The PDK used here is ASAP7 with modified .lib files: the timing, capacitance and power values were changed, while the .lef, .gds and wire RC files are unchanged. All results below are for the modified .lib, and differ from what the original PDK gives.

--- config.mk ---
export PLATFORM = asap7
export DESIGN_NAME = pipeline_hazard_ctrl
export DESIGN_NICKNAME = d
export VERILOG_FILES = /design/src/rtl/pipeline_hazard_ctrl.sv
export SDC_FILE = /design/constraint.sdc
export NUM_CORES = 1
export LEC_CHECK = 0
export ABC_AREA = 1
export BUFFER_PORTS_ARGS = -buffer_cell BUFx2_ASAP7_75t_R
export CAP_MARGIN = 25
export CORE_AREA = 1 1 8.5 10.6
export CORNER = TC
export DETAILED_ROUTE_END_ITERATION = 8
export DIE_AREA = 0 0 9.5 11.6
export PLACE_DENSITY = 0.73
export SLEW_MARGIN = 10
export SYNTH_ARGS = -nofsm -noshare
export SYNTH_HDL_FRONTEND = slang
export SYNTH_SLANG_ARGS = --single-unit
export TC_NLDM_LIB_FILES = /design/modified/asap7sc7p5t_AO_RVT_TT_nldm_211120.lib /design/modified/asap7sc7p5t_INVBUF_RVT_TT_nldm_220122.lib /design/modified/asap7sc7p5t_OA_RVT_TT_nldm_211120.lib /design/modified/asap7sc7p5t_SIMPLE_RVT_TT_nldm_211120.lib /design/modified/asap7sc7p5t_SEQ_RVT_TT_nldm_220123.lib
--- constraint.sdc ---
# times in ps, capacitances in fF
create_clock -name i_clk -period 489 [get_ports i_clk]
set_input_delay 73.35 -clock i_clk [delete_from_list [all_inputs] [get_ports i_clk]]
set_output_delay 73.35 -clock i_clk [all_outputs]
set_load 2 [all_outputs]
--- src/rtl/pipeline_hazard_ctrl.sv ---
// Pipeline latch/PC control: load-use bubbles, branch squash and debug run/step/halt sequencing.
// Define PIPE_CYCLE_COUNT_EN to add o_cycle_count, a saturating count of active cycles.
module pipeline_hazard_ctrl #(
  parameter int DRAIN_CYCLES = 3,
  parameter int BITS_REGS    = 5,
  parameter int CNT_BITS     = 16
) (
  input  logic                 i_clk,
  input  logic                 i_reset_n,
  input  logic                 i_run,
  input  logic                 i_step_req,
  input  logic                 i_restart,
  input  logic                 i_ex_mem_read,
  input  logic [BITS_REGS-1:0] i_ex_rt,
  input  logic [BITS_REGS-1:0] i_id_rs,
  input  logic [BITS_REGS-1:0] i_id_rt,
  input  logic                 i_id_uses_rt,
  input  logic                 i_id_halt,
  input  logic                 i_branch_taken,
  output logic                 o_pc_write,
  output logic                 o_ifid_step,
  output logic                 o_ifid_flush,
  output logic                 o_idex_step,
  output logic                 o_idex_flush,
  output logic [CNT_BITS-1:0]  o_stall_count,
  output logic                 o_halted,
  output logic [2:0]           o_state
`ifdef PIPE_CYCLE_COUNT_EN
  ,
  output logic [31:0]          o_cycle_count
`endif
);

  localparam int DW = (DRAIN_CYCLES > 1) ? $clog2(DRAIN_CYCLES) : 1;
  localparam logic [DW-1:0] DRAIN_LOAD = DW'(DRAIN_CYCLES - 1);

  typedef enum logic [2:0] {
    S_IDLE   = 3'd0,
    S_RUN    = 3'd1,
    S_STEP   = 3'd2,
    S_DRAIN  = 3'd3,
    S_HALTED = 3'd4
  } state_t;

  state_t              r_state;
  logic [DW-1:0]       r_drain;
  logic [CNT_BITS-1:0] r_stall;
  logic                r_halted;

  logic w_issue;
  logic w_active;
  logic w_hz;
  logic w_stall;
  logic w_halt;

  // RUN/STEP are the states that accept new instructions; DRAIN only pushes bubbles.
  assign w_issue  = (r_state == S_RUN) || (r_state == S_STEP);
  assign w_active = w_issue || (r_state == S_DRAIN);

  assign w_hz = i_ex_mem_read && (i_ex_rt != '0) &&
                ((i_ex_rt == i_id_rs) || (i_id_uses_rt && (i_ex_rt == i_id_rt)));

  assign w_stall = w_issue && !i_branch_taken && w_hz;
  assign w_halt  = w_issue && i_id_halt && !i_branch_taken && !w_hz;

  always_comb begin
    o_pc_write   = 1'b0;
    o_ifid_step  = 1'b0;
    o_ifid_flush = 1'b0;
    o_idex_step  = 1'b0;
    o_idex_flush = 1'b0;
    if (r_state == S_DRAIN) begin
      o_idex_step  = 1'b1;
      o_idex_flush = 1'b1;
    end else if (w_issue) begin
      if (i_branch_taken) begin
        o_pc_write   = 1'b1;
        o_ifid_step  = 1'b1;
        o_ifid_flush = 1'b1;
        o_idex_step  = 1'b1;
        o_idex_flush = 1'b1;
      end else if (w_hz) begin
        o_idex_step  = 1'b1;
        o_idex_flush = 1'b1;
      end else begin
        o_pc_write  = 1'b1;
        o_ifid_step = 1'b1;
        o_idex_step = 1'b1;
      end
    end
  end

  always_ff @(posedge i_clk or negedge i_reset_n) begin
    if (!i_reset_n) begin
      r_state  <= S_IDLE;
      r_drain  <= '0;
      r_halted <= 1'b0;
    end else begin
      case (r_state)
        S_IDLE: begin
          if (i_run)           r_state <= S_RUN;
          else if (i_step_req) r_state <= S_STEP;
        end
        S_RUN, S_STEP: begin
          if (w_halt) begin
            r_state <= S_DRAIN;
            r_drain <= DRAIN_LOAD;
          end else if (r_state == S_STEP) begin
            r_state <= S_IDLE;
          end
        end
        S_DRAIN: begin
          if (r_drain == '0) begin
            r_state  <= S_HALTED;
            r_halted <= 1'b1;
          end else begin
            r_drain <= r_drain - DW'(1);
          end
        end
        S_HALTED: begin
          if (i_restart) begin
            r_state  <= S_IDLE;
            r_halted <= 1'b0;
          end
        end
        default: begin
          r_state  <= S_IDLE;
          r_halted <= 1'b0;
        end
      endcase
    end
  end

  always_ff @(posedge i_clk or negedge i_reset_n) begin
    if (!i_reset_n) begin
      r_stall <= '0;
    end else if (w_stall && (r_stall != {CNT_BITS{1'b1}})) begin
      r_stall <= r_stall + CNT_BITS'(1);
    end
  end

  assign o_stall_count = r_stall;
  assign o_halted      = r_halted;
  assign o_state       = r_state;

`ifdef PIPE_CYCLE_COUNT_EN
  logic [31:0] r_cycles;

  always_ff @(posedge i_clk or negedge i_reset_n) begin
    if (!i_reset_n) begin
      r_cycles <= '0;
    end else if (w_active && (r_cycles != 32'hFFFF_FFFF)) begin
      r_cycles <= r_cycles + 32'd1;
    end
  end

  assign o_cycle_count = r_cycles;
`endif

endmodule

--- asap7_excerpts/config.mk ---
# Some lines of asap7/config.mk
# The design's config.mk overrides what is set with ?=.
export DONT_USE_CELLS          = *x1p*_ASAP7* *xp*_ASAP7*
export DONT_USE_CELLS          += SDF* ICG*
export MIN_ROUTING_LAYER       ?= M2
export MIN_CLK_ROUTING_LAYER   ?= M4
export MAX_ROUTING_LAYER       ?= M7
--- asap7_excerpts/tech.lef ---
# Some lines of asap7/lef/asap7_tech_1x_201209.lef
LAYER M2
  TYPE ROUTING ;
  DIRECTION HORIZONTAL ;
  WIDTH 0.018 ;
  PITCH 0.045 0.036 ;
END M2
LAYER M3
  TYPE ROUTING ;
  DIRECTION VERTICAL ;
  PITCH 0.036 ;
  WIDTH 0.018 ;
END M3
LAYER M4
  TYPE ROUTING ;
  DIRECTION HORIZONTAL ;
  PITCH 0.048 ;
  WIDTH 0.024 ;
END M4
LAYER M5
  TYPE ROUTING ;
  DIRECTION VERTICAL ;
  PITCH 0.048 ;
  WIDTH 0.024 ;
END M5
LAYER M6
  TYPE ROUTING ;
  DIRECTION HORIZONTAL ;
  PITCH 0.064 ;
  WIDTH 0.032 ;
END M6
LAYER M7
  TYPE ROUTING ;
  DIRECTION VERTICAL ;
  PITCH 0.064 ;
  WIDTH 0.032 ;
  TYPE ROUTING ;
  DIRECTION VERTICAL ;
END M7
# Some lines of asap7/lef/asap7sc7p5t_28_R_1x_220121a.lef
SITE asap7sc7p5t
  CLASS CORE ;
  SIZE 0.054 BY 0.270 ;
END asap7sc7p5t
--- asap7_excerpts/setRC.tcl ---
# Some lines of asap7/setRC.tcl
# Resistance in kohm and capacitance in fF, per um of wire. Final timing uses extracted values instead.
set_layer_rc -layer M2 -resistance 4.62311E-02 -capacitance 1.84542E-01
set_layer_rc -layer M3 -resistance 3.63251E-02 -capacitance 1.53955E-01
set_layer_rc -layer M4 -resistance 2.03083E-02 -capacitance 1.89434E-01
set_layer_rc -layer M5 -resistance 1.93005E-02 -capacitance 1.71593E-01
set_layer_rc -layer M6 -resistance 1.18619E-02 -capacitance 1.76146E-01
set_layer_rc -layer M7 -resistance 1.25311E-02 -capacitance 1.47030E-01
set_wire_rc -signal -resistance 3.23151E-02 -capacitance 1.73323E-01
set_wire_rc -clock -resistance 5.13971E-02 -capacitance 1.44549E-01
--- asap7_excerpts/modified/cells.lib ---
/* modified .lib: these are not the original PDK's values */
/* An excerpt, not the whole library; the values are the modified ones that the flow read. It holds,
   for a selection of cell families, the type with the most instances after synthesis of the first
   run. Some cells of the worst setup path after synthesis of the first run are included. Delay
   tables are given for some arcs of that path, cut to the rows and columns near its slews and
   loads. Where several tables fit an arc's edges, the slowest sets its delay; tables that set no
   delay on this path are left out. The other tables are samples, cut to their first index points.
   All files have the units and conditions of the first. Other cells, attributes and tables are
   omitted. */
/* /design/modified/asap7sc7p5t_AO_RVT_TT_nldm_211120.lib (modified) */
library (asap7sc7p5t_AO_RVT_TT_nldm_211120) {
  delay_model : table_lookup;
  capacitive_load_unit (1,ff);
  leakage_power_unit : "1pW";
  time_unit : "1ps";
  voltage_unit : "1V";
  input_threshold_pct_fall : 50;
  input_threshold_pct_rise : 50;
  nom_voltage : 0.7;
  output_threshold_pct_fall : 50;
  output_threshold_pct_rise : 50;
  slew_lower_threshold_pct_fall : 10;
  slew_lower_threshold_pct_rise : 10;
  slew_upper_threshold_pct_fall : 90;
  slew_upper_threshold_pct_rise : 90;
  lu_table_template (delay_template_7x7_x1) {
    variable_1 : input_net_transition;
    variable_2 : total_output_net_capacitance;
  }
  cell (AO21x1_ASAP7_75t_R) {
    area : 0.08748;
    leakage_power () {
      value : 237.813;
    }
    pin (Y) {
      direction : output;
      function : "(A1 * A2) + (B)";
      max_capacitance : 46.08;
      timing () {
        related_pin : "A1";
        timing_sense : positive_unate;
        timing_type : combinational;
        cell_rise (delay_template_7x7_x1) {
          index_1 ("5, 10, 20");
          index_2 ("0.72, 1.44");
          values ( \
            "25.0745, 29.9959", \
            "26.7406, 31.6597", \
            "29.801, 34.7253" \
          );
        }
      }
    }
    pin (A1) {
      direction : input;
      capacitance : 0.505983;
    }
    pin (A2) {
      direction : input;
      capacitance : 0.518718;
    }
    pin (B) {
      direction : input;
      capacitance : 0.519371;
    }
  }
}
/* /design/modified/asap7sc7p5t_INVBUF_RVT_TT_nldm_220122.lib (modified) */
library (asap7sc7p5t_INVBUF_RVT_TT_nldm_211120) {
  lu_table_template (delay_template_7x7_x1) {
    variable_1 : input_net_transition;
    variable_2 : total_output_net_capacitance;
  }
  cell (BUFx12f_ASAP7_75t_R) {
    area : 0.26244;
    leakage_power () {
      value : 1448.82;
    }
    pin (Y) {
      direction : output;
      function : "A";
      max_capacitance : 368.64;
      timing () {
        related_pin : "A";
        timing_sense : positive_unate;
        timing_type : combinational;
        cell_rise (delay_template_7x7_x1) {
          index_1 ("40, 80");
          index_2 ("5.76, 11.52");
          values ( \
            "27.8188, 30.7497", \
            "35.2457, 38.2988" \
          );
        }
      }
    }
    pin (A) {
      direction : input;
      capacitance : 2.31945;
    }
  }
  cell (INVx1_ASAP7_75t_R) {
    area : 0.04374;
    leakage_power () {
      value : 98.2249;
    }
    pin (Y) {
      direction : output;
      function : "!A";
      max_capacitance : 46.08;
      timing () {
        related_pin : "A";
        timing_sense : negative_unate;
        timing_type : combinational;
        cell_fall (delay_template_7x7_x1) {
          index_1 ("40, 80, 160");
          index_2 ("1.44, 2.88");
          values ( \
            "30.4766, 42.0373", \
            "40.5576, 56.7662", \
            "53.4185, 75.865" \
          );
        }
      }
    }
    pin (A) {
      direction : input;
      capacitance : 0.669522;
    }
  }
}
/* /design/modified/asap7sc7p5t_OA_RVT_TT_nldm_211120.lib (modified) */
library (asap7sc7p5t_OA_RVT_TT_nldm_211120) {
  lu_table_template (delay_template_7x7_x1) {
    variable_1 : input_net_transition;
    variable_2 : total_output_net_capacitance;
  }
  cell (OAI21x1_ASAP7_75t_R) {
    area : 0.11664;
    leakage_power () {
      value : 201.722;
    }
    pin (Y) {
      direction : output;
      function : "(!A1 * !A2) + (!B)";
      max_capacitance : 46.08;
      timing () {
        related_pin : "B";
        timing_sense : negative_unate;
        timing_type : combinational;
        when : "(!A1 * A2)";
        cell_rise (delay_template_7x7_x1) {
          index_1 ("20, 40");
          index_2 ("0.72, 1.44");
          values ( \
            "15.8954, 19.3969", \
            "21.1447, 26.133" \
          );
        }
      }
    }
    pin (A1) {
      direction : input;
      capacitance : 0.967788;
    }
    pin (A2) {
      direction : input;
      capacitance : 0.828672;
    }
    pin (B) {
      direction : input;
      capacitance : 1.0881;
    }
  }
}
/* /design/modified/asap7sc7p5t_SIMPLE_RVT_TT_nldm_211120.lib (modified) */
library (asap7sc7p5t_SIMPLE_RVT_TT_nldm_211120) {
  lu_table_template (delay_template_7x7_x1) {
    variable_1 : input_net_transition;
    variable_2 : total_output_net_capacitance;
  }
  power_lut_template (power_template_7x7_x1) {
    variable_1 : input_transition_time;
    variable_2 : total_output_net_capacitance;
  }
  cell (AND2x2_ASAP7_75t_R) {
    area : 0.08748;
    leakage_power () {
      value : 354.993;
    }
    pin (Y) {
      direction : output;
      function : "(A * B)";
      max_capacitance : 92.16;
    }
    pin (A) {
      direction : input;
      capacitance : 0.579991;
    }
    pin (B) {
      direction : input;
      capacitance : 0.631586;
    }
  }
  cell (AND3x1_ASAP7_75t_R) {
    area : 0.08748;
    pin (Y) {
      direction : output;
      function : "(A * B * C)";
      max_capacitance : 46.08;
      timing () {
        related_pin : "C";
        timing_sense : positive_unate;
        timing_type : combinational;
        cell_fall (delay_template_7x7_x1) {
          index_1 ("40, 80");
          index_2 ("1.44, 2.88, 5.76");
          values ( \
            "33.9543, 39.9313, 51.1556", \
            "43.0499, 49.0566, 60.3139" \
          );
        }
      }
    }
    pin (A) {
      direction : input;
      capacitance : 0.707706;
    }
    pin (B) {
      direction : input;
      capacitance : 0.663618;
    }
    pin (C) {
      direction : input;
      capacitance : 0.662748;
    }
  }
  cell (NAND2x1_ASAP7_75t_R) {
    area : 0.08748;
    leakage_power () {
      value : 124.08;
    }
    pin (Y) {
      direction : output;
      function : "(!A) + (!B)";
      max_capacitance : 46.08;
      internal_power () {
        related_pin : "B";
        rise_power (power_template_7x7_x1) {
          index_1 ("5, 10, 20");
          index_2 ("0.72, 1.44, 2.88");
          values ( \
            "0.368401, 0.383055, 0.394925", \
            "0.353907, 0.365389, 0.37867", \
            "0.33957, 0.348306, 0.36154" \
          );
        }
      }
    }
    pin (A) {
      direction : input;
      capacitance : 0.861459;
    }
    pin (B) {
      direction : input;
      capacitance : 0.861588;
    }
  }
  cell (NAND2x2_ASAP7_75t_R) {
    area : 0.1458;
    pin (Y) {
      direction : output;
      function : "(!A) + (!B)";
      max_capacitance : 92.16;
      timing () {
        related_pin : "A";
        timing_sense : negative_unate;
        timing_type : combinational;
        cell_rise (delay_template_7x7_x1) {
          index_1 ("20, 40");
          index_2 ("2.88, 5.76, 11.52");
          values ( \
            "21.8673, 28.707, 42.1756", \
            "29.5816, 37.5407, 51.151" \
          );
        }
      }
    }
    pin (A) {
      direction : input;
      capacitance : 1.67218;
    }
    pin (B) {
      direction : input;
      capacitance : 1.77438;
    }
  }
  cell (NOR2x1_ASAP7_75t_R) {
    area : 0.08748;
    leakage_power () {
      value : 135.404;
    }
    pin (Y) {
      direction : output;
      function : "(!A * !B)";
      max_capacitance : 46.08;
      timing () {
        related_pin : "B";
        timing_sense : negative_unate;
        timing_type : combinational;
        cell_rise (delay_template_7x7_x1) {
          index_1 ("20, 40, 80");
          index_2 ("1.44, 2.88");
          values ( \
            "17.4077, 23.7853", \
            "22.4553, 30.6467", \
            "28.9938, 39.9309" \
          );
        }
      }
      internal_power () {
        related_pin : "B";
        rise_power (power_template_7x7_x1) {
          index_1 ("5, 10");
          index_2 ("0.72, 1.44");
          values ( \
            "0.326156, 0.332548", \
            "0.315815, 0.325651" \
          );
        }
      }
    }
    pin (A) {
      direction : input;
      capacitance : 0.841142;
    }
    pin (B) {
      direction : input;
      capacitance : 0.854431;
    }
  }
  cell (OR3x1_ASAP7_75t_R) {
    area : 0.08748;
    leakage_power () {
      value : 118.544;
    }
    pin (Y) {
      direction : output;
      function : "(A) + (B) + (C)";
      max_capacitance : 46.08;
      timing () {
        related_pin : "A";
        timing_sense : positive_unate;
        timing_type : combinational;
        cell_rise (delay_template_7x7_x1) {
          index_1 ("5, 10, 20");
          index_2 ("0.72, 1.44");
          values ( \
            "18.8927, 23.2383", \
            "21.2722, 25.6096", \
            "25.3547, 29.7026" \
          );
        }
      }
    }
    pin (A) {
      direction : input;
      capacitance : 0.709811;
    }
    pin (B) {
      direction : input;
      capacitance : 0.663674;
    }
    pin (C) {
      direction : input;
      capacitance : 0.664018;
    }
  }
  cell (TIEHIx1_ASAP7_75t_R) {
    area : 0.04374;
    leakage_power () {
      value : 1.28894;
    }
    pin (H) {
      direction : output;
      function : "1";
    }
  }
  cell (XOR2x2_ASAP7_75t_R) {
    area : 0.16038;
    leakage_power () {
      value : 344.585;
    }
    pin (Y) {
      direction : output;
      function : "(A * !B) + (!A * B)";
      max_capacitance : 92.16;
      timing () {
        related_pin : "A";
        timing_sense : positive_unate;
        timing_type : combinational;
        when : "!B";
        cell_rise (delay_template_7x7_x1) {
          index_1 ("5, 10, 20");
          index_2 ("1.44, 2.88, 5.76");
          values ( \
            "32.9242, 38.508, 48.0777", \
            "34.6483, 40.2283, 49.7979", \
            "37.8453, 43.3993, 52.9354" \
          );
        }
      }
    }
    pin (A) {
      direction : input;
      capacitance : 0.84717;
    }
    pin (B) {
      direction : input;
      capacitance : 0.894269;
    }
  }
}
/* /design/modified/asap7sc7p5t_SEQ_RVT_TT_nldm_220123.lib (modified) */
library (asap7sc7p5t_SEQ_RVT_TT_nldm_220123) {
  lu_table_template (delay_template_7x7) {
    variable_1 : input_net_transition;
    variable_2 : total_output_net_capacitance;
  }
  power_lut_template (passive_power_template_7x1) {
    variable_1 : input_transition_time;
  }
  cell (DFFASRHQNx1_ASAP7_75t_R) {
    area : 0.37908;
    leakage_power () {
      value : 689.646;
    }
    pin (QN) {
      direction : output;
      function : "IQN";
      max_capacitance : 46.08;
      timing () {
        related_pin : "CLK";
        timing_sense : non_unate;
        timing_type : rising_edge;
        cell_fall (delay_template_7x7) {
          index_1 ("5, 10");
          index_2 ("1.44, 2.88, 5.76");
          values ( \
            "88.9435, 102.841, 123.387", \
            "91.5826, 105.486, 126.033" \
          );
        }
      }
    }
    pin (CLK) {
      direction : input;
      capacitance : 0.379577;
      internal_power () {
        when : "(!D * !RESETN * !SETN * !QN)";
        rise_power (passive_power_template_7x1) {
          index_1 ("5, 10");
          values ( \
            "0.469945, 0.46483" \
          );
        }
      }
    }
    pin (D) {
      direction : input;
      capacitance : 0.460577;
    }
    pin (RESETN) {
      direction : input;
      capacitance : 0.606628;
    }
    pin (SETN) {
      direction : input;
      capacitance : 0.885149;
    }
    ff (IQN,IQNN) {
      clear : "!SETN";
      clocked_on : "CLK";
      next_state : "!D";
      preset : "!RESETN";
    }
  }
}
(results with the modified .lib)
# [Word-level counts from Yosys, hierarchy flattened]
# Cells that the tools add are included.
# W data, S select, Z words.
[word_totals] regBits=22 mem_bits_ro=0 n_memories=0 word_cells=68 out_inout_bits=25 mem_bits_rw=0 latch_bits=0
[op_classes] n_eq_ne=13 order_cmp=0 n_mul=0 add_sub_neg=2 bitwise_logic=1 n_reduce_logical=22 mux=26 shifts=0 div=0
[op_table] operator="$mux W3" n=6
[op_table] operator="$add A16 B1 Y16 const B" n=1
[op_table] operator="$ne A16 B16 Y1 const B" n=1
[op_table] operator="$mux W1" n=15
[op_table] operator="$pmux W3 S4" n=1
[op_table] operator="$eq A5 B5 Y1" n=2
[op_table] operator="$logic_and A1 B1 Y1" n=9
[op_table] operator="$eq A3 B2 Y1 const B" n=2
[op_table] operator="$ne A2 B2 Y1 const B" n=3
[op_table] operator="$ne A3 B3 Y1 const B" n=2
[op_table] operator="$reduce_and A3 Y1" n=2
[op_table] operator="$reduce_bool A5 Y1" n=1
[op_table] operator="$mux W2" n=2
[op_table] operator="$pmux W2 S2" n=1
[op_table] operator="$reduce_and A4 Y1" n=1
[op_table] operator="$eq A3 B1 Y1 const B" n=1
[op_table] operator="$eq A3 B3 Y1 const B" n=1
[op_table] operator="$logic_not A3 Y1" n=1
[op_table] operator="$pmux W1 S3" n=1
[op_table] operator="$reduce_or A3 Y1" n=1
[op_table] operator="$logic_not A1 Y1" n=2
[op_table] operator="$logic_not A2 Y1" n=1
[op_table] operator="$logic_or A1 B1 Y1" n=2
[op_table] operator="$ne A2 B1 Y1 const B" n=1
[op_table] operator="4 further kinds" n=4

# [Logic depth before layout (Yosys ltp)]
# Gate-level depths: netlist of the first run.
[logic_depth] word_depth=8 mapped_depth=12

# [Worst setup path before layout of the first run]
# No wires, ideal clock.
[synth_timing] path_type="register to register" from="register r_state[1], in the netlist o_state[1]" to="register r_stall[7], in the netlist o_stall_count[7]" period_less_slack_ps=418.1 path_slack_ps=70.9 t_required_ps=446.7 setup_ps=42.3 path_buffers=1 t_arrival_ps=375.8 stages_incl_launch_ff=10 cell_sequence="DFFASRHQNx1 > NOR2x1 > INVx1 > AND3x1 > INVx1 > NOR3x1 > NAND2x2 > BUFx12f > NAND2x1 > OAI21x1"
[synth_between] elab_chain_len=5 word_cells_on_any_way=6 classes_between="eq/ne (2); reduce/logical (4)"
[synth_rtl] element="start: declaration" line="45" source="state_t r_state;"
[synth_rtl] element="start signal: assignment" line="95" source="r_state <= S_IDLE;"
[synth_rtl] element="start signal: assignment" line="101" source="if (i_run) r_state <= S_RUN;"
[synth_rtl] element="start signal: assignment" line="102" source="else if (i_step_req) r_state <= S_STEP;"
[synth_rtl] element="$eq A3 B1 Y1 or $eq A3 B2 Y1 (tied branches)" line="57" source="assign w_issue = (r_state == S_RUN) || (r_state == S_STEP);"
[synth_rtl] element="$logic_or A1 B1 Y1 *" line="57"
[synth_rtl] element="$logic_and A1 B1 Y1 * (2 in series)" line="63" source="assign w_stall = w_issue && !i_branch_taken && w_hz;"
[synth_rtl] element="$logic_and A1 B1 Y1 *" line="137" source="end else if (w_stall && (r_stall != {CNT_BITS{1'b1}})) begin"
[synth_rtl] element="end signal: assignment" line="138" source="r_stall <= r_stall + CNT_BITS'(1);"
[synth_rtl] element="end: declaration" line="47" source="logic [CNT_BITS-1:0] r_stall;"
# Mark *: on every way between the ends. The rest lies on a longest branch, timed or not.
# A chain may end at the register's enable or synchronous reset.

# [Final worst setup path of the first run]
[layout_timing] from="register r_state[1], in the netlist o_state[1]" to="output o_ifid_step"
[layout_between] elab_chain_len=4 word_cells_on_any_way=6 classes_between="eq/ne (3); mux (2); reduce/logical (1)"
[layout_rtl] element="$eq A3 B1 Y1 or $eq A3 B2 Y1 (tied branches)" line="57"
[layout_rtl] element="$logic_or A1 B1 Y1" line="57"
[layout_rtl] element="$mux W1" line="75" source="end else if (w_issue) begin"
[layout_rtl] element="$mux W1 *" line="72" source="if (r_state == S_DRAIN) begin"
[layout_rtl] element="end: declaration" line="21" source="output logic o_ifid_step,"
# Marked as above.

# [Use of the excerpt's cells after synthesis of the first run]
[synth_cells_by_type] cell_type="NOR2x1" n=47 area_um2=4.112
[synth_cells_by_type] cell_type="INVx1" n=34 area_um2=1.487
[synth_cells_by_type] cell_type="NAND2x1" n=28 area_um2=2.449
[synth_cells_by_type] cell_type="DFFASRHQNx1" n=22 area_um2=8.340
[synth_cells_by_type] cell_type="XOR2x2" n=14 area_um2=2.245
[synth_cells_by_type] cell_type="OAI21x1" n=14 area_um2=1.633
[synth_cells_by_type] cell_type="AND2x2" n=9 area_um2=0.787
[synth_cells_by_type] cell_type="AND3x1" n=7 area_um2=0.612
[synth_cells_by_type] cell_type="AO21x1" n=7 area_um2=0.612
[synth_cells_by_type] cell_type="NAND2x2" n=4 area_um2=0.583
[synth_cells_by_type] cell_type="OR3x1" n=4 area_um2=0.350
[synth_cells_by_type] cell_type="BUFx12f" n=1 area_um2=0.262
[synth_cells_by_type] cell_type="TIEHIx1" n=1 area_um2=0.044
[synth_cells_by_type] cell_type="other types (13)" n=25 area_um2=3.689
[synth_cells_by_type] cell_type="total" n=217 area_um2=27.206

# [Cell delays on the worst setup path before layout of the first run]
# No wires, ideal clock.
[synth_path_start] path_type="register to register" launch_clk_at_ps=0.0
[synth_path_arcs] cell_type="DFFASRHQNx1" arc="CLK->QN" edge_in_out="rise->fall" in_slew_ps=0.0 fanout=5 load_cap_fF=4.64 cell_delay_ps=112.8 out_arrival_ps=112.8
[synth_path_arcs] cell_type="NOR2x1" arc="B->Y" edge_in_out="fall->rise" in_slew_ps=75.5 fanout=4 load_cap_fF=2.53 cell_delay_ps=36.3 out_arrival_ps=149.1
[synth_path_arcs] cell_type="INVx1" arc="A->Y" edge_in_out="rise->fall" in_slew_ps=45.6 fanout=3 load_cap_fF=2.00 cell_delay_ps=36.6 out_arrival_ps=185.7
[synth_path_arcs] cell_type="AND3x1" arc="C->Y" edge_in_out="fall->fall" in_slew_ps=40.8 fanout=3 load_cap_fF=2.36 cell_delay_ps=38.0 out_arrival_ps=223.7
[synth_path_arcs] cell_type="INVx1" arc="A->Y" edge_in_out="fall->rise" in_slew_ps=22.9 fanout=1 load_cap_fF=0.99 cell_delay_ps=23.3 out_arrival_ps=247.0
[synth_path_arcs] cell_type="NOR3x1" arc="C->Y" edge_in_out="rise->fall" in_slew_ps=26.1 fanout=2 load_cap_fF=2.13 cell_delay_ps=26.3 out_arrival_ps=273.3
[synth_path_arcs] cell_type="NAND2x2" arc="A->Y" edge_in_out="fall->rise" in_slew_ps=29.9 fanout=9 load_cap_fF=9.44 cell_delay_ps=41.7 out_arrival_ps=315.0
[synth_path_arcs] cell_type="BUFx12f" arc="A->Y" edge_in_out="rise->rise" in_slew_ps=59.2 fanout=10 load_cap_fF=9.73 cell_delay_ps=33.4 out_arrival_ps=348.5
[synth_path_arcs] cell_type="NAND2x1" arc="B->Y" edge_in_out="rise->fall" in_slew_ps=15.7 fanout=1 load_cap_fF=1.09 cell_delay_ps=12.4 out_arrival_ps=360.9
[synth_path_arcs] cell_type="OAI21x1" arc="B->Y" edge_in_out="fall->rise" in_slew_ps=21.0 fanout=1 load_cap_fF=0.46 cell_delay_ps=14.9 out_arrival_ps=375.8
[synth_capture] t_arrival_ps=375.8 t_required_ps=446.7 path_slack_ps=70.9

(results with the modified .lib)
==> results of run 1 <==
==> state kept, by name, summed over array words and instances, names as in the netlist <==
| name | count |
|---|---|
| o_stall_count | 16 |
| o_halted | 1 |
| r_drain | 2 |
| o_state | 3 |
==> routing by layer <==
metal  up-vias  track usage [%]
M1         779                -
M2         952             10.3
M3          82             10.8
M4          20             2.33
M5           0             1.89
M6           0                0
M7           -                0
==> cell type report <==
type	count	area [um^2]	share of cell area, %
Tie cell	22	0.962	2.83
Tap cell	70	2.04	6.01
Sequential cell	22	8.34	24.5
Multi-Input combinational cell	153	16.6	48.8
Clock buffer	3	0.219	0.644
Inverter	38	1.76	5.19
Timing Repair Buffer	54	4.08	12.0
==> stage by stage <==
stage                     cell area (um^2)  setup slack, ps
after floorplan                       28.1             70.9
after global placement                33.5             42.7
after detailed placement              33.5             34.6
after CTS                             33.7             3.87
after global routing                  34.0             10.4
final                                 34.0             27.7
==> cell usage in the layout (no fill, tap or decap), types with 7 or more instances in the layout <==
cell type,Yosys,layout
OAI21x1_ASAP7_75t_R,14,14
AND2x2_ASAP7_75t_R,9,9
NOR2x1_ASAP7_75t_R,47,47
AND3x1_ASAP7_75t_R,7,7
NAND2x1_ASAP7_75t_R,28,28
BUFx2_ASAP7_75t_R,1,51
AO21x1_ASAP7_75t_R,7,7
XOR2x2_ASAP7_75t_R,14,14
INVx1_ASAP7_75t_R,34,34
TIEHIx1_ASAP7_75t_R,1,22
DFFASRHQNx1_ASAP7_75t_R,22,22
==> worst min-delay path by stage <==
stage	start	end	slack (ps)
2_1_floorplan	i_reset_n	o_halted	41
3_3_place_gp	i_reset_n	o_stall_count[2]	77
3_5_place_dp	i_reset_n	o_stall_count[2]	77
4_1_cts	i_reset_n	o_stall_count[4]	9
5_1_grt	i_reset_n	o_stall_count[4]	7
6_report	i_reset_n	o_stall_count[4]	7
==> logic make-up after synthesis <==
family | Yosys count
AOI/OAI and AO/OA | 25
buffers and inverters | 41
DFF | 22
and+or+nand+nor | 111
xor gates and xnor gates | 17
other | 1
==> power by group <==
group	internal, uW	switching [uW]
sequential	86.6	9.35
clock	6.67	13.9
combinational	86.1	75.6
total	179	98.8
==> critical path: cells and delay by family (launching register included) <==
kind / cells / cell delay (ps)
flops: 1 / 117
compound gates: 1 / 32
buf+inv: 3 / 106
simple gates: 2 / 81
==> results.md, run 1 <==
• **status** complete, no violations
• **max-slew violation total from the final report** 0
• **worst clock skew** 4.58 ps
• **number of buffers inserted for hold repair after clock tree synthesis** 0
• **GP Congestion** 0.529
• **reg2reg end** o_stall_count[5]
• **Avg Inst Size Synth** 0.125 um^2
• **starting density of the core** 38.6%
• **share of the core filled with cells in the final layout** 48.3%
• **M3 wire len** 230 um
• **Tightest Pin Transition** 95.2 ps
• **main combinational cell family by area after synthesis** simple AND/OR/NAND/NOR gates
• **ordered list of cells on the worst path** NOR2x1, INVx1, AND3x1, INVx1, AOI21x1, BUFx2
• **post-cts repair resize count** 0
• **number of post-CTS setup repair buffers** 0
• **stage delay of the slowest cell on the critical path** 117 ps
• **count of input and output buffers** 48
• **distinct cell type count of the synthesized netlist** 26
• **final hold vios** 0
• **die area** 110 um^2
• **total power per unit cell area** 8190 mW/mm^2
• **Cell Count Post-Placement** 356
• **total number of nets in the final design** 318
• **clock slew seen by the registers of the worst setup and hold paths** 37 ps
• **Overall Power** 278 uW
• **synthesized netlist cell count** 217
• **library cell used as clock root buffer** BUFx2_ASAP7_75t_R
• **DP HPWL** 386 um
• **Finished Layout Cells** 362
• **share of synthesized area occupied by flip-flops and latches** 30.7%
• **first-pass detailed-route iteration total** 3
• **share of the synthesized netlist area taken by xor and xnor gates** 10.0%
• **pin count of the biggest net entering global routing** 23
• **largest vdd supply drop** 2.46 mV
• **post-synthesis simple-gate area fraction** 41.1%
• **FF-to-FF path depth** 9
• **critical path data required time** 416 ps
• **ports placed on the boundary** 49
• **Ys Warns** 1
• **DRC errors left** 0
• **cell area after technology mapping** 27.2 um^2
• **number of register bits inferred by synthesis** 22
• **period utilisation layout** 94.3%
• **clock insertion delay at the later pin of the skew report** 51 ps
• **length of routed wiring on M2** 154 um
• **total track usage** 5.19%
• **top cell types by occurrence after synthesis** NOR2x1_ASAP7_75t_R, INVx1_ASAP7_75t_R, NAND2x1_ASAP7_75t_R
• **M4 WL post-DR** 46 um
• **launching point of the worst reg2reg path** o_state[1]
• **Remaining Overflow, GRT** 0
• **TritonCTS Buffers** 3
• **ANT nets after route** 0
• **Critical Path End Type** output pin
• **n_diodes** 0
• **Primary FF master, synth** DFFASRHQNx1_ASAP7_75t_R
• **Tmin final** 461 ps
• **Routed WL** 447 um
• **reg-to-reg setup timing slack** 52 ps
• **Crit Path Category** flop to output pin
• **Placeable Area** 70.4 um^2
• **maximum clock frequency** 2170 MHz
• **Via-to-Cell Ratio** 5.06
• **Critical Path Source Type** flop
• **CTS Sinks** 22
• **fraction of registers with async set/reset** 100%
• **fraction of final layout cells with drive strength greater than 1** 33.9%
• **unrepaired setup endpoints after global routing** false
• **DR iter-0 viols** 28
• **top cell type's share of synthesized area** 30.7%
• **count of vias placed by the detailed router** 1,833
• **largest buffer count on any clock path** 2
• **Placement Rows** 35
• **type of the most critical hold path** input pin to asynchronous set/reset pin
• **hold slack final** 7.41 ps
• **global-route wire length before repair** 758 um
• **compound-gate portion of the synthesized area** 9.86%
• **adder and majority cell fraction of the synthesized area** 0%
• **number of global-route vias before repair** 1,814
• **critical path launch point** o_state[1]
• **number of setup violations in the final report** 0
• **Critical path destination** o_ifid_step
• **cell type with the highest aggregate area in the netlist** DFFASRHQNx1_ASAP7_75t_R
• **Leakage Power** 0.0447 uW
• **biggest fanout along the worst timing path** 4
• **largest cells by area after synthesis** DFFASRHQNx1_ASAP7_75t_R, NOR2x1_ASAP7_75t_R, NAND2x1_ASAP7_75t_R
• **worst rel slew slack** 70.2%
• **slowest cell on the critical path** DFFASRHQNx1_ASAP7_75t_R
• **vertical die dimension** 11.6 um
• **die width** 9.50 um
• **Post-Route Setup TNS** 0 ps
• **average wire length per cell after detail routing** 1.23 um
• **total of fill cells in the finished design** 385
• **clock tree from TritonCTS** built
• **most repeated library cell on the critical path** INVx1_ASAP7_75t_R
• **most used standard cell by instance count after synthesis** NOR2x1_ASAP7_75t_R
• **arrival time at the worst endpoint** 388 ps
• **number of levels in the clock H-tree** 1
• **Maximum Capacitance Violations** 0
• **area growth from synthesis to final layout** 24.9%
• **max layer used** M5
Power figures use the tool's default switching activity.
==> run 2: changes to the inputs <==
--- a/config.mk
+++ b/config.mk
@@ -6,7 +6,7 @@
 export NUM_CORES = 1
 export LEC_CHECK = 0
 export ABC_AREA = 1
-export BUFFER_PORTS_ARGS = -buffer_cell BUFx2_ASAP7_75t_R
+export BUFFER_PORTS_ARGS = -buffer_cell BUFx3_ASAP7_75t_R
 export CAP_MARGIN = 25
 export CORE_AREA = 1 1 8.5 10.6
 export CORNER = TC
(results with the modified .lib)
==> run 2 against run 1 <==
- non-clock buffer count shrank 1
- die area is the same
- combinational power is essentially flat
- worst hold slack gained 6.2 ps
- first-iteration DRC count grew 11%
- clock skew grew 1.4 ps
- setup slack lost 9.9 ps
- cell count is the same
- utilization grew 1.0 points
- routed wire length shrank 2.2%
- cell area grew 2.1%
- power grew 1.8%
- largest power group unchanged
==> results.md, run 2 (synthesis results as in run 1) <==
• **unrepaired setup endpoints after global routing** false
• **DP HPWL** 379 um
• **status** complete, no violations
• **Routed WL** 437 um
• **switching power summed over all nets** 99.2 uW
• **fraction of final layout cells with drive strength greater than 1** 33.9%
• **Tightest Pin Transition** 88.5 ps
• **period utilisation layout** 96.4%
• **proportion of total power due to net switching** 35.0%
• **total power per unit cell area** 8160 mW/mm^2
• **total of fill cells in the finished design** 406
• **worst clock skew** 6.01 ps
• **sequential fraction of design power** 33.8%
• **library cell used as clock root buffer** BUFx2_ASAP7_75t_R
• **type of the most critical hold path** input pin to asynchronous set/reset pin
• **pin count of the biggest net entering global routing** 23
• **flip-flop count of the largest register, all copies and words added** 16
• **starting density of the core** 38.6%
• **number of setup violations in the final report** 0
• **largest buffer count on any clock path** 2
• **count of vias placed by the detailed router** 1,786
• **Crit Path Category** flop to output pin
• **ports placed on the boundary** 49
• **TritonCTS Buffers** 3
• **setup slack after layout** 17.8 ps
• **worst rel slew slack** 72.4%
• **ANT nets after route** 0
• **largest vdd supply drop** 2.29 mV
• **arrival time at the worst endpoint** 398 ps
• **Critical Path End Type** output pin
• **Maximum Capacitance Violations** 0
• **highest-count cells in the layout ignoring fill and taps** BUFx3_ASAP7_75t_R, NOR2x1_ASAP7_75t_R, INVx1_ASAP7_75t_R, NAND2x1_ASAP7_75t_R
• **count of input and output buffers** 48
• **clock tree from TritonCTS** built
• **hold slack final** 13.6 ps
• **first-pass detailed-route iteration total** 4
• **average wire length per cell after detail routing** 1.21 um
• **DRC errors left** 0
• **area growth from synthesis to final layout** 27.5%
• **GP Congestion** 0.528
• **biggest fanout along the worst timing path** 4
• **launching point of the worst reg2reg path** o_state[0]
• **total internal power** 184 uW
• **critical path data required time** 416 ps
• **number of global-route vias before repair** 1,798
• **post-place setup slack** 35.6 ps
• **Placeable Area** 70.4 um^2
• **Leakage Power** 0.0487 uW
• **share of the core filled with cells in the final layout** 49.3%
• **Overall Power** 283 uW
• **Via-to-Cell Ratio** 4.93
• **vertical die dimension** 11.6 um
• **maximum clock frequency** 2120 MHz
• **Tmin final** 471 ps
• **leading cell type in the layout, fill and taps excluded** BUFx3_ASAP7_75t_R
• **proportion of power drawn by combinational gates** 58.4%
• **DR iter-0 viols** 31
• **global-route wire length before repair** 744 um
• **CTS Sinks** 22
• **Placement Rows** 35
• **total number of nets in the final design** 317
• **number of levels in the clock H-tree** 1
• **Remaining Overflow, GRT** 0
• **critical path launch point** o_state[0]
• **max-slew violation total from the final report** 0
• **die area** 110 um^2
• **total track usage** 5.11%
• **Critical Path Source Type** flop
• **Post-Route Setup TNS** 0 ps
• **die width** 9.50 um
• **clock slew seen by the registers of the worst setup and hold paths** 40 ps
• **final hold vios** 0
• **clock insertion delay at the later pin of the skew report** 52 ps
• **clock power share** 7.8%
• **n_diodes** 0
-- run 2: critical path: stages, from the launching register on --
cell,delay [ps]
DFFASRHQNx1_ASAP7_75t_R,121
NOR2x1_ASAP7_75t_R,40
INVx1_ASAP7_75t_R,43
AND3x1_ASAP7_75t_R,46
INVx1_ASAP7_75t_R,31
AOI21x1_ASAP7_75t_R,35
BUFx3_ASAP7_75t_R,30
-- run 2: power groups by stage --
stage          registers (uW)  clock network [uW]  logic [uW]
6_report                 95.7                22.0         165
5_1_grt                  96.5                23.8         173
4_1_cts                  97.5                22.7         163
3_5_place_dp             99.9                   0         163
3_3_place_gp             99.9                   0         162
2_1_floorplan            99.4                   0         126
-- run 2: final cells by class --
type	count	area, um^2	share of cell area [%]
repair buffers	53	4.74	13.7
flip-flops and latches	22	8.34	24.0
clock buffers	3	0.219	0.630
multi-input cells	153	16.6	47.8
inverters	38	1.76	5.08
tie cells	22	0.962	2.77
well taps	70	2.04	5.88
clock inverters	1	0.0583	0.168
-- run 2: per-stage QoR --
step,area (um^2),cells
5_1_grt,34.7,362
6_report,34.7,362
3_3_place_gp,34.3,356
3_5_place_dp,34.3,356
2_1_floorplan,28.1,238
4_1_cts,34.6,361
-- run 2: per-layer routing --
metal  global-route usage, %  wire length (um)  vias to the layer above
M1                         -                 -                      778
M2                      10.1               149                      920
M3                      10.5               222                       73
M4                      2.52                49                       15
M5                      1.82                15                        0
M6                         0                 0                        0
M7                         0                 0                        -
-- run 2: final timing paths --
path                               endpoint  slack [ps]  cells after the start
hold / removal             o_stall_count[4]          14                      2
hold reg to reg                    o_halted         103                      2
setup reg to reg           o_stall_count[7]          52                      9
min in group i_clk               o_state[2]          69                      5
max in group asynchronous        r_drain[0]         445                      2
setup / recovery                 o_pc_write          18                      6
-- run 2: what timing repair did --
item,4_1_cts,5_1_grt
endpoints found under the setup margin,0,2
endpoints found under the hold margin,13,0
setup buffers,0,1
hold buffers,1,0
resized for setup,0,0
